--- config.mk ---
export PLATFORM = ihp-sg13g2
export DESIGN_NAME = hc_enc_rr_sched
export DESIGN_NICKNAME = d
export VERILOG_FILES = /design/src/rtl/hc_enc_rr_sched.sv
export SDC_FILE = /design/constraint.sdc
export NUM_CORES = 1
export LEC_CHECK = 0
export BUFFER_PORTS_ARGS = -buffer_cell sg13g2_buf_2
export CAP_MARGIN = 30
export CORE_UTILIZATION = 30
export DETAILED_ROUTE_END_ITERATION = 8
export PLACE_DENSITY = 0.62
export REMOVE_ABC_BUFFERS = 1
export SYNTH_ARGS = -nofsm -noshare
export SYNTH_HDL_FRONTEND = slang
export SYNTH_SLANG_ARGS = --single-unit
--- constraint.sdc ---
create_clock -name i_clk -period 2.4 [get_ports i_clk]
set_clock_uncertainty 0.1 [all_clocks]
set_input_delay 0.24 -clock i_clk [delete_from_list [all_inputs] [get_ports i_clk]]
set_output_delay 0.24 -clock i_clk [all_outputs]
set_load 0.05 [all_outputs]
--- src/rtl/hc_enc_rr_sched.sv ---
// hc_enc_rr_sched: round-robin scheduler that shares one Hamming(7,4)
// encoder among N_REQ nibble requesters and presents the registered
// codeword, tagged with the winner's index, on one valid/ready stream.
// Optional feature macro: HC_ENC_RR_XPAR_EN adds an overall parity bit
// (bit 8) to the codeword for SECDED use downstream.

// Hamming(7,4) encoder; codeword bit k is code position k.
module hc_enc (
  input  logic [3:0] i_data,
  output logic [7:1] o_code
);
  assign o_code[3] = i_data[0];
  assign o_code[5] = i_data[1];
  assign o_code[6] = i_data[2];
  assign o_code[7] = i_data[3];
  assign o_code[1] = i_data[0] ^ i_data[1] ^ i_data[3];
  assign o_code[2] = i_data[0] ^ i_data[2] ^ i_data[3];
  assign o_code[4] = i_data[1] ^ i_data[2] ^ i_data[3];
endmodule

module hc_enc_rr_sched #(
  parameter  int N_REQ = 4,
  localparam int ID_W  = $clog2(N_REQ)
) (
  input  logic                 i_clk,
  input  logic                 i_rst,
  input  logic [N_REQ-1:0]     i_req_valid,
  input  logic [4*N_REQ-1:0]   i_req_data,
  output logic [N_REQ-1:0]     o_req_ready,
  output logic                 o_valid,
  input  logic                 i_ready,
`ifdef HC_ENC_RR_XPAR_EN
  output logic [8:1]           o_enc_data,
`else
  output logic [7:1]           o_enc_data,
`endif
  output logic [ID_W-1:0]      o_grant_id
);

`ifdef HC_ENC_RR_XPAR_EN
  localparam int CW_HI = 8;
`else
  localparam int CW_HI = 7;
`endif

  typedef enum logic {ST_EMPTY, ST_FULL} state_e;

  state_e            state_q, state_d;
  logic [ID_W-1:0]   rr_ptr_q, rr_ptr_d;
  logic [CW_HI:1]    cw_q;
  logic [ID_W-1:0]   id_q;

  logic              any_valid;
  logic [ID_W-1:0]   win;
  logic              can_load;
  logic              load;
  logic [3:0]        win_data;
  logic [7:1]        enc_code;
  logic [CW_HI:1]    enc_full;

  // Round-robin search: first valid requester at or after rr_ptr, wrapping.
  // NOTE: every variable assigned in always_comb gets a default first so no latch is inferred.
  always_comb begin
    any_valid = 1'b0;
    win       = '0;
    for (int i = 0; i < N_REQ; i++) begin
      int idx;
      idx = int'(rr_ptr_q) + i;
      if (idx >= N_REQ) idx = idx - N_REQ;
      if (!any_valid && i_req_valid[idx]) begin
        any_valid = 1'b1;
        win       = ID_W'(idx);
      end
    end
  end

  // The output register can take a new codeword when empty or being popped.
  // Reset also blocks acceptance so nothing is handshaken while it is held.
  assign can_load    = (state_q == ST_EMPTY) || i_ready;
  assign load        = can_load && any_valid && !i_rst;
  assign o_req_ready = load ? ({{(N_REQ-1){1'b0}}, 1'b1} << win) : '0;

  assign win_data = i_req_data[{win, 2'b00} +: 4];

  hc_enc u_hc_enc (
    .i_data (win_data),
    .o_code (enc_code)
  );

`ifdef HC_ENC_RR_XPAR_EN
  assign enc_full = {^enc_code, enc_code};
`else
  assign enc_full = enc_code;
`endif

  // Next state: a load always fills (even while popping); a bare pop drains.
  always_comb begin
    state_d  = state_q;
    rr_ptr_d = rr_ptr_q;
    if (load) begin
      state_d  = ST_FULL;
      rr_ptr_d = (win == ID_W'(N_REQ-1)) ? '0 : win + 1'b1;
    end else if ((state_q == ST_FULL) && i_ready) begin
      state_d = ST_EMPTY;
    end
  end

  // State, pointer and codeword registers; reset discards any held codeword.
  // NOTE: sequential state uses non-blocking assignments so all registers update together.
  always_ff @(posedge i_clk or posedge i_rst) begin
    if (i_rst) begin
      state_q  <= ST_EMPTY;
      rr_ptr_q <= '0;
      cw_q     <= '0;
      id_q     <= '0;
    end else begin
      state_q  <= state_d;
      rr_ptr_q <= rr_ptr_d;
      if (load) begin
        cw_q <= enc_full;
        id_q <= win;
      end
    end
  end

  assign o_valid    = (state_q == ST_FULL);
  assign o_enc_data = cw_q;
  assign o_grant_id = id_q;

endmodule

==> results.json, run 1 <==
{
  "outcome": "completed",
  "slew_headroom_pct": 77.9,
  "worstPathRequired_ns": 2.06,
  "cts_buffers": 3,
  "maxSlewViolCount": 0,
  "rsz0062_at_grt": "false",
  "synth_most_common_cell": "dfrbpq_1",
  "numPortBuffers": 36,
  "vias_per_cell": 5.50,
  "drv_fanout": 0,
  "min_path_cells": 2,
  "peakVddDrop_uv": 2160,
  "grt_max_degree": 9,
  "max_clock_freq_ghz": 0.513,
  "synth_cells": 66,
  "place_congestion": 0.523,
  "fin_crit_sh_pct": 81.2,
  "final_hold_viol_count": 0,
  "ff2ff_path_depth": 6,
  "syn2layout_area_growth_pct": 25.5,
  "grt_pass1_wl_um": 4010,
  "path_clk_slew_ns": 0.07,
  "hold_class": "in2reg",
  "p_per_area_nw_per_um2": 528,
  "postCtsSetupRepairBufs": 0,
  "cts-hold-fix-buffers": 0,
  "slowest_delay_ns": 0.48,
  "postRouteWirelength_um": 2730,
  "crit_fanout": 6,
  "cp_slowest_cell": "a221oi_1",
  "fin_nets": 130,
  "hpwl_um": 2400,
  "crit_arrival_ns": 1.61,
  "pin_count": 37,
  "drt_iter0_markers": 42,
  "cts_root_buf": "buf_2",
  "cts_sinks": 12,
  "ctsResizeCount": 0,
  "coreArea_um2": 4190,
  "startpoint": "rr_ptr_q[1]",
  "row_count": 17,
  "die_h_um": 101,
  "synth_area_leaders": "dfrbpq_1 (45%), mux4_1 (12%), mux2_1 (11%)",
  "synthesis.area_um2": 1300,
  "totalNegativeSetupSlack_ns": 0,
  "postRouteAntennaNets": 0,
  "p_leak_nw": 169,
  "worstPathCellList": "mux2_1, a221oi_1, nand2_1, nor2_1, buf_2",
  "tightest_slew_ns": 0.554,
  "dieArea_um2": 10100,
  "drv_cap": 0,
  "synth_area_leader_cell": "dfrbpq_1",
  "clock_latency_ns": 0.17,
  "setup_violations": 0,
  "place_area_um2": 1600,
  "first_global_vias": 619,
  "drcViolationCount": 0,
  "holdWs_ns": 0.119,
  "ys_seq_elements": 12,
  "synth_flop_cell": "dfrbpq_1",
  "overflow": 0,
  "yosys.cell_types.count": 17,
  "post_drt_wl_per_cell_um": 26.0,
  "cp-end-kind": "output port",
  "crit_type": "reg2out",
  "layout-drive-gt1-share_pct": 38.1,
  "synth_area_per_cell_um2": 19.6,
  "drt_first_pass_iters": 4,
  "vias": 578,
  "min_from": "i_rst",
  "dieWidth_um": 101,
  "r2r-start": "rr_ptr_q[1]",
  "stdcell_area_um2": 1630,
  "nWellTaps": 0,
  "n_fill_cell": 267,
  "start_util_pct": 30.9,
  "fin_crit_ns": 1.95,
  "yosys_warnings": 1,
  "antenna_found_initial": 0,
  "htree_num_levels": 1,
  "diodes": 0,
  "grt.total_usage_pct": 3.80,
  "netlist_top_cells_count": "dfrbpq_1 (12), mux2_1 (8), inv_1 (7)",
  "clock_tree.buffer_depth": 2,
  "ys_seq_area_share_pct": 45.4,
  "startpoint_type": "flip-flop",
  "cts_tree": "done",
  "synth.top_cell.area_share_pct": 45.4
}
==> where the power goes <==
part	switching (mW)	internal, mW	total [mW]
Combinational	0.223	0.171	0.394
Clock	0.0383	0.0250	0.0634
Sequential	0.0287	0.373	0.401
Total	0.290	0.568	0.859
==> logic make-up after synthesis <==
kind of cell | synth area share (%)
compound gates | 7.42
mux | 24.5
flops | 45.4
buf+inv | 7.00
xor+xnor | 6.72
simple gates | 8.96
==> cells in the final DEF (no fill, tap or decap) <==
cell type / count
xnor2_1: 6
nand2b_1: 4
mux4_1: 4
buf_1: 4
a21oi_1: 5
a221oi_1: 1
inv_1: 7
nor4_1: 1
mux2_2: 1
and2_1: 2
nand2_1: 1
o21ai_1: 4
mux2_1: 8
dfrbpq_1: 12
nor2_1: 6
buf_2: 39
==> through the flow <==
step	worst slack, ns	power, mW	utilization (%)	instances
after floorplan	0.674	0.701	-	62
after global placement	0.634	0.798	38.1	102
after detailed placement	0.596	0.804	38.1	102
after CTS	0.446	0.866	38.8	105
after global routing	0.303	0.901	38.8	105
final	0.452	0.859	38.8	105
==> worst max-delay path, delay by kind of cell, from the launching register on <==
family                 cells  cell delay [ns]
AOI/OAI and AO/OA          1             0.48
buffers and inverters      1             0.16
DFF                        1             0.26
muxes                      1             0.19
and+or+nand+nor            2             0.36
==> registers in the layout (all words and copies together) (netlist names) <==
register,cells
o_enc_data,7
o_grant_id,2
o_valid,1
rr_ptr_q,2
==> final cells by class <==
class,instances,area (um^2),area share [%]
inverters,7,38.1,2.34
flip-flops and latches,12,588,36.2
repair buffers,40,356,21.9
multi-input cells,43,617,37.9
clock buffers,3,27.2,1.67
==> layer usage <==
metal / wire length (um) / GRT usage (%) / vias to the layer above
Metal1: - / - / 316
Metal2: 1380 / 9.67 / 254
Metal3: 1320 / 6.01 / 8
Metal4: 29 / 0 / 0
Metal5: 0 / 0 / -
==> path summary, 6_finish.rpt <==
| kind | end | slack (ns) |
|---|---|---|
| max | o_req_ready[1] | 0.45 |
| min | o_valid | 0.12 |
| max reg2reg | o_enc_data[4] | 0.62 |
| min reg2reg | o_grant_id[0] | 0.21 |
| max in group asynchronous | o_grant_id[1] | 1.61 |
| min in group asynchronous | o_valid | 0.28 |
(Power assumes the default switching activity.)
==> run 2, diff against run 1 <==
- PLACE_DENSITY: 0.62 -> 0.64
- clock period: 2.4 -> 1.6 ns (I/O delays scaled with it)
==> run 2 against run 1 <==
Non-clock buffer count increased by 2. Clock-buffer cell count unchanged. Critical path depth increased by 2. Clock power increased by 51%. Critical path type is now reg2reg. Critical endpoint is now o_enc_data[4]. Highest routed layer unchanged.
==> results.json, run 2 (synthesis results as in run 1) <==
{
  "outcome": "completed",
  "numPortBuffers": 36,
  "postRouteAntennaNets": 0,
  "slowest_delay_ns": 0.23,
  "min_path_cells": 2,
  "path_clk_slew_ns": 0.07,
  "grt.total_usage_pct": 4.03,
  "coreArea_um2": 4190,
  "n_fill_cell": 270,
  "post_drt_wl_per_cell_um": 27.0,
  "final_common_cell": "buf_2",
  "postRouteWirelength_um": 2890,
  "peakVddDrop_uv": 2130,
  "crit_arrival_ns": 1.46,
  "ff2ff_path_depth": 7,
  "drt_iter0_markers": 36,
  "first_global_vias": 646,
  "crit_fanout": 7,
  "final_cell_mix": "buf_2 (39), dfrbpq_1 (11), mux2_1 (8), inv_1 (7)",
  "placed_cells": 103,
  "vias_per_cell": 5.55,
  "syn2layout_area_growth_pct": 29.3,
  "fin_crit_sh_pct": 94.2,
  "p_leak_nw": 167,
  "cp-end-kind": "flip-flop",
  "slew_headroom_pct": 90.8,
  "p_per_area_nw_per_um2": 794,
  "cts_root_buf": "buf_2",
  "htree_num_levels": 1,
  "grt_max_degree": 9,
  "drv_cap": 0,
  "ff2ff_setup_slack_ns": 0.09,
  "rsz0062_at_grt": "false",
  "place_congestion": 0.481,
  "dieArea_um2": 10100,
  "largest_reg_flops": 7,
  "overflow": 0,
  "start_util_pct": 30.9,
  "crit_type": "reg2reg",
  "cts_sinks": 12,
  "pin_count": 37,
  "max_clock_freq_ghz": 0.663,
  "setup_violations": 0,
  "fin_nets": 132,
  "vias": 594,
  "antenna_found_initial": 0,
  "r2r-start": "rr_ptr_q[1]",
  "clock_tree.buffer_depth": 2,
  "r2r_end": "o_enc_data[4]",
  "cts_buffers": 3,
  "clock_latency_ns": 0.16,
  "hpwl_um": 2420,
  "worst-path-buf-inv": 1,
  "min_from": "i_rst",
  "drcViolationCount": 0,
  "startpoint_type": "flip-flop",
  "final_cells": 107,
  "cp_slowest_cell": "dfrbpq_2",
  "multiInputGateArea_um2": 626,
  "layout-drive-gt1-share_pct": 42.1,
  "whs_endpoint": "o_valid",
  "drt_first_pass_iters": 2,
  "tightest_slew_ns": 0.231,
  "final_hold_viol_count": 0,
  "diodes": 0,
  "drv_fanout": 0,
  "cts_tree": "done",
  "worstPathCellList": "mux2_1, a221oi_1, buf_4, mux4_1, xnor2_1, xnor2_1, mux2_1",
  "startpoint": "rr_ptr_q[1]",
  "nWellTaps": 0,
  "worstPathRequired_ns": 1.55,
  "cp_top_family": "multiplexers",
  "hold_class": "in2reg",
  "maxSlewViolCount": 0,
  "fin_crit_ns": 1.51,
  "register_area_um2": 590,
  "utilization_pct": 39.9,
  "die_h_um": 101,
  "grt_pass1_wl_um": 4270,
  "row_count": 17,
  "dieWidth_um": 101
}
[run 2: cell count changes in the layout (fill, tap and decap cells not counted), sizes merged]
cell	previous run	this run
buf	43	45
[run 2: worst max path at each step]
stage | to | depth (start not counted)
2_1_floorplan | o_req_ready[1] | 4
3_3_place_gp | o_enc_data[1] | 7
3_5_place_dp | o_enc_data[1] | 9
4_1_cts | o_req_ready[1] | 6
5_1_grt | o_enc_data[4] | 8
6_report | o_enc_data[4] | 7
[run 2: metrics by stage]
stage               power, mW  TNS (ns)  setup WS (ns)  hold slack (ns)  area (um^2)
detailed placement       1.22         0         0.0692            0.196         1610
global route             1.39         0         0.0195           0.0558         1670
global placement         1.21         0          0.120            0.190         1610
finish                   1.33         0         0.0927           0.0489         1670
floorplan                1.05    -0.194        -0.0456            0.142         1240
CTS                      1.32         0         0.0248           0.0468         1640
[run 2: power breakdown]
| part | internal (mW) | switching (mW) | total [mW] |
|---|---|---|---|
| sequential | 0.561 | 0.0460 | 0.607 |
| clock | 0.0375 | 0.0579 | 0.0955 |
| combinational | 0.274 | 0.353 | 0.627 |
| total | 0.873 | 0.457 | 1.33 |
[run 2: worst reg2reg max path: cells and delay by family (launching register included)]
family	cells	stage delay, ns
AOI/OAI and AO/OA	1	0.16
xor gates and xnor gates	2	0.26
buffers and inverters	1	0.17
DFF	1	0.23
muxes	3	0.47
[run 2: cell type report]
class / instances / share of cell area (%)
Clock buffer: 3 / 1.63
Inverter: 7 / 2.28
Multi-Input combinational cell: 43 / 37.4
Sequential cell: 12 / 35.2
Timing Repair Buffer: 42 / 23.5
[run 2: repair_timing]
item / in CTS / in global routing
setup buffers: 0 / 1
hold buffers: 0 / 0
setup endpoints to repair: 0 / 6
resized for setup: 0 / 5
[run 2: layer usage]
metal	GRT usage, %	up-vias	routed length, um
Metal1	-	322	-
Metal2	10.3	270	1560
Metal3	6.31	2	1320
Metal4	0	0	3
Metal5	0	-	0
==> run 3, diff against run 2 <==
- RECOVER_POWER: not set -> 50
==> run 3 against run 2 <==
Sequential power hardly changed. Via count down 1.2%. Fmax shrank 0.49%. Design area down 0.87%. First-iteration DRC count shrank 19%.
==> results.json, run 3 (synthesis results as in run 1) <==
{
  "totalNegativeSetupSlack_ns": 0,
  "holdWs_ns": 0.0659,
  "drv_fanout": 0,
  "dieWidth_um": 101,
  "crit_type": "reg2reg",
  "drt_iter0_markers": 29,
  "cts_tree": "done",
  "grt_max_degree": 9,
  "utilization_pct": 39.6,
  "grt.total_usage_pct": 4.03,
  "grt_pass1_wl_um": 4270,
  "largest_reg_flops": 7,
  "cts_root_buf": "buf_2",
  "fin_crit_ns": 1.51,
  "antenna_found_initial": 0,
  "die_h_um": 101,
  "row_count": 17,
  "drcViolationCount": 0,
  "first_global_vias": 646,
  "slew_headroom_pct": 90.8,
  "crit_fanout": 7,
  "maxSlewViolCount": 0,
  "dieArea_um2": 10100,
  "p_per_area_nw_per_um2": 792,
  "peakVddDrop_uv": 2130,
  "drt_first_pass_iters": 3,
  "final_common_cell": "buf_2",
  "path_clk_slew_ns": 0.07,
  "final_cells": 107,
  "vias_per_cell": 5.49,
  "crit_arrival_ns": 1.47,
  "outcome": "completed",
  "rsz0062_at_grt": "false",
  "htree_num_levels": 1,
  "postRouteAntennaNets": 0,
  "fin_nets": 132,
  "placed_cells": 103,
  "start_util_pct": 30.9,
  "startpoint_type": "flip-flop",
  "clock_latency_ns": 0.16,
  "diodes": 0,
  "worstPathRequired_ns": 1.55,
  "tightest_slew_ns": 0.230,
  "vias": 587,
  "drv_cap": 0,
  "place_congestion": 0.481,
  "final_cell_mix": "buf_2 (31), buf_1 (12), dfrbpq_1 (11), mux2_1 (8), inv_1 (7)",
  "cts_sinks": 12,
  "pin_count": 37,
  "post_drt_wl_per_cell_um": 27.0,
  "hold_class": "in2reg",
  "final_hold_viol_count": 0,
  "fin_crit_sh_pct": 94.7,
  "numPortBuffers": 36,
  "setup_violations": 0,
  "syn2layout_area_growth_pct": 28.2,
  "hpwl_um": 2420,
  "cp-end-kind": "flip-flop",
  "postRouteWirelength_um": 2890,
  "nWellTaps": 0,
  "coreArea_um2": 4190,
  "p_leak_nw": 166,
  "overflow": 0,
  "cts_buffers": 3,
  "layout-drive-gt1-share_pct": 34.6,
  "max_clock_freq_ghz": 0.660,
  "clock_tree.buffer_depth": 2
}
run 3: worst paths after layout:
kind,to,from,slack (ns),cells after the start
worst max-delay path,o_enc_data[4],rr_ptr_q[1],0.09,7
worst min-delay path,o_valid,i_rst,0.07,2
worst max register to register,o_enc_data[4],rr_ptr_q[1],0.09,7
worst min register to register,o_grant_id[0],o_grant_id[0],0.21,2
max in group asynchronous,o_enc_data[2],i_rst,0.88,3
min in group asynchronous,o_valid,i_rst,0.22,2
run 3: power by group:
| group | total (mW) | internal, mW | switching (mW) |
|---|---|---|---|
| registers | 0.606 | 0.561 | 0.0447 |
| logic | 0.613 | 0.260 | 0.353 |
| clock network | 0.0963 | 0.0376 | 0.0586 |
run 3: metal layers:
| metal | up-vias | routed length, um | track usage, % | part of all wire (%) |
|---|---|---|---|---|
| Metal3 | 4 | 1310 | 6.31 | 45 |
| Metal4 | 0 | 6 | 0 | 0.21 |
| Metal5 | - | 0 | 0 | 0 |
| Metal2 | 261 | 1570 | 10.3 | 54 |
| Metal1 | 322 | - | - | - |
run 3: timing repair:
action	in CTS	in global routing
endpoints found under the setup margin	0	6
resized for setup	0	5
hold buffers	0	0
setup buffers	0	1
run 3: metrics by stage:
stage	setup WS [ns]	cell area, um^2	power, mW
global placement	0.120	1610	1.21
detailed placement	0.0692	1610	1.22
finish	0.0852	1660	1.32
global route	0.0195	1660	1.38
CTS	0.0248	1640	1.32
floorplan	-0.0456	1240	1.05
run 3: cell type report:
type	instances	area, um^2
fill	276	2530
multi-input combinational	43	626
sequential	12	590
timing repair buffer	42	379
inverter	7	38.1
clock buffer	3	27.2
run 3: critical path: stages, from the launching register on:
cell and delay [ns]:
dfrbpq_2 0.23, mux2_1 0.17, a221oi_1 0.17, buf_4 0.17, mux4_1 0.18, xnor2_1 0.14
xnor2_1 0.12, mux2_1 0.12
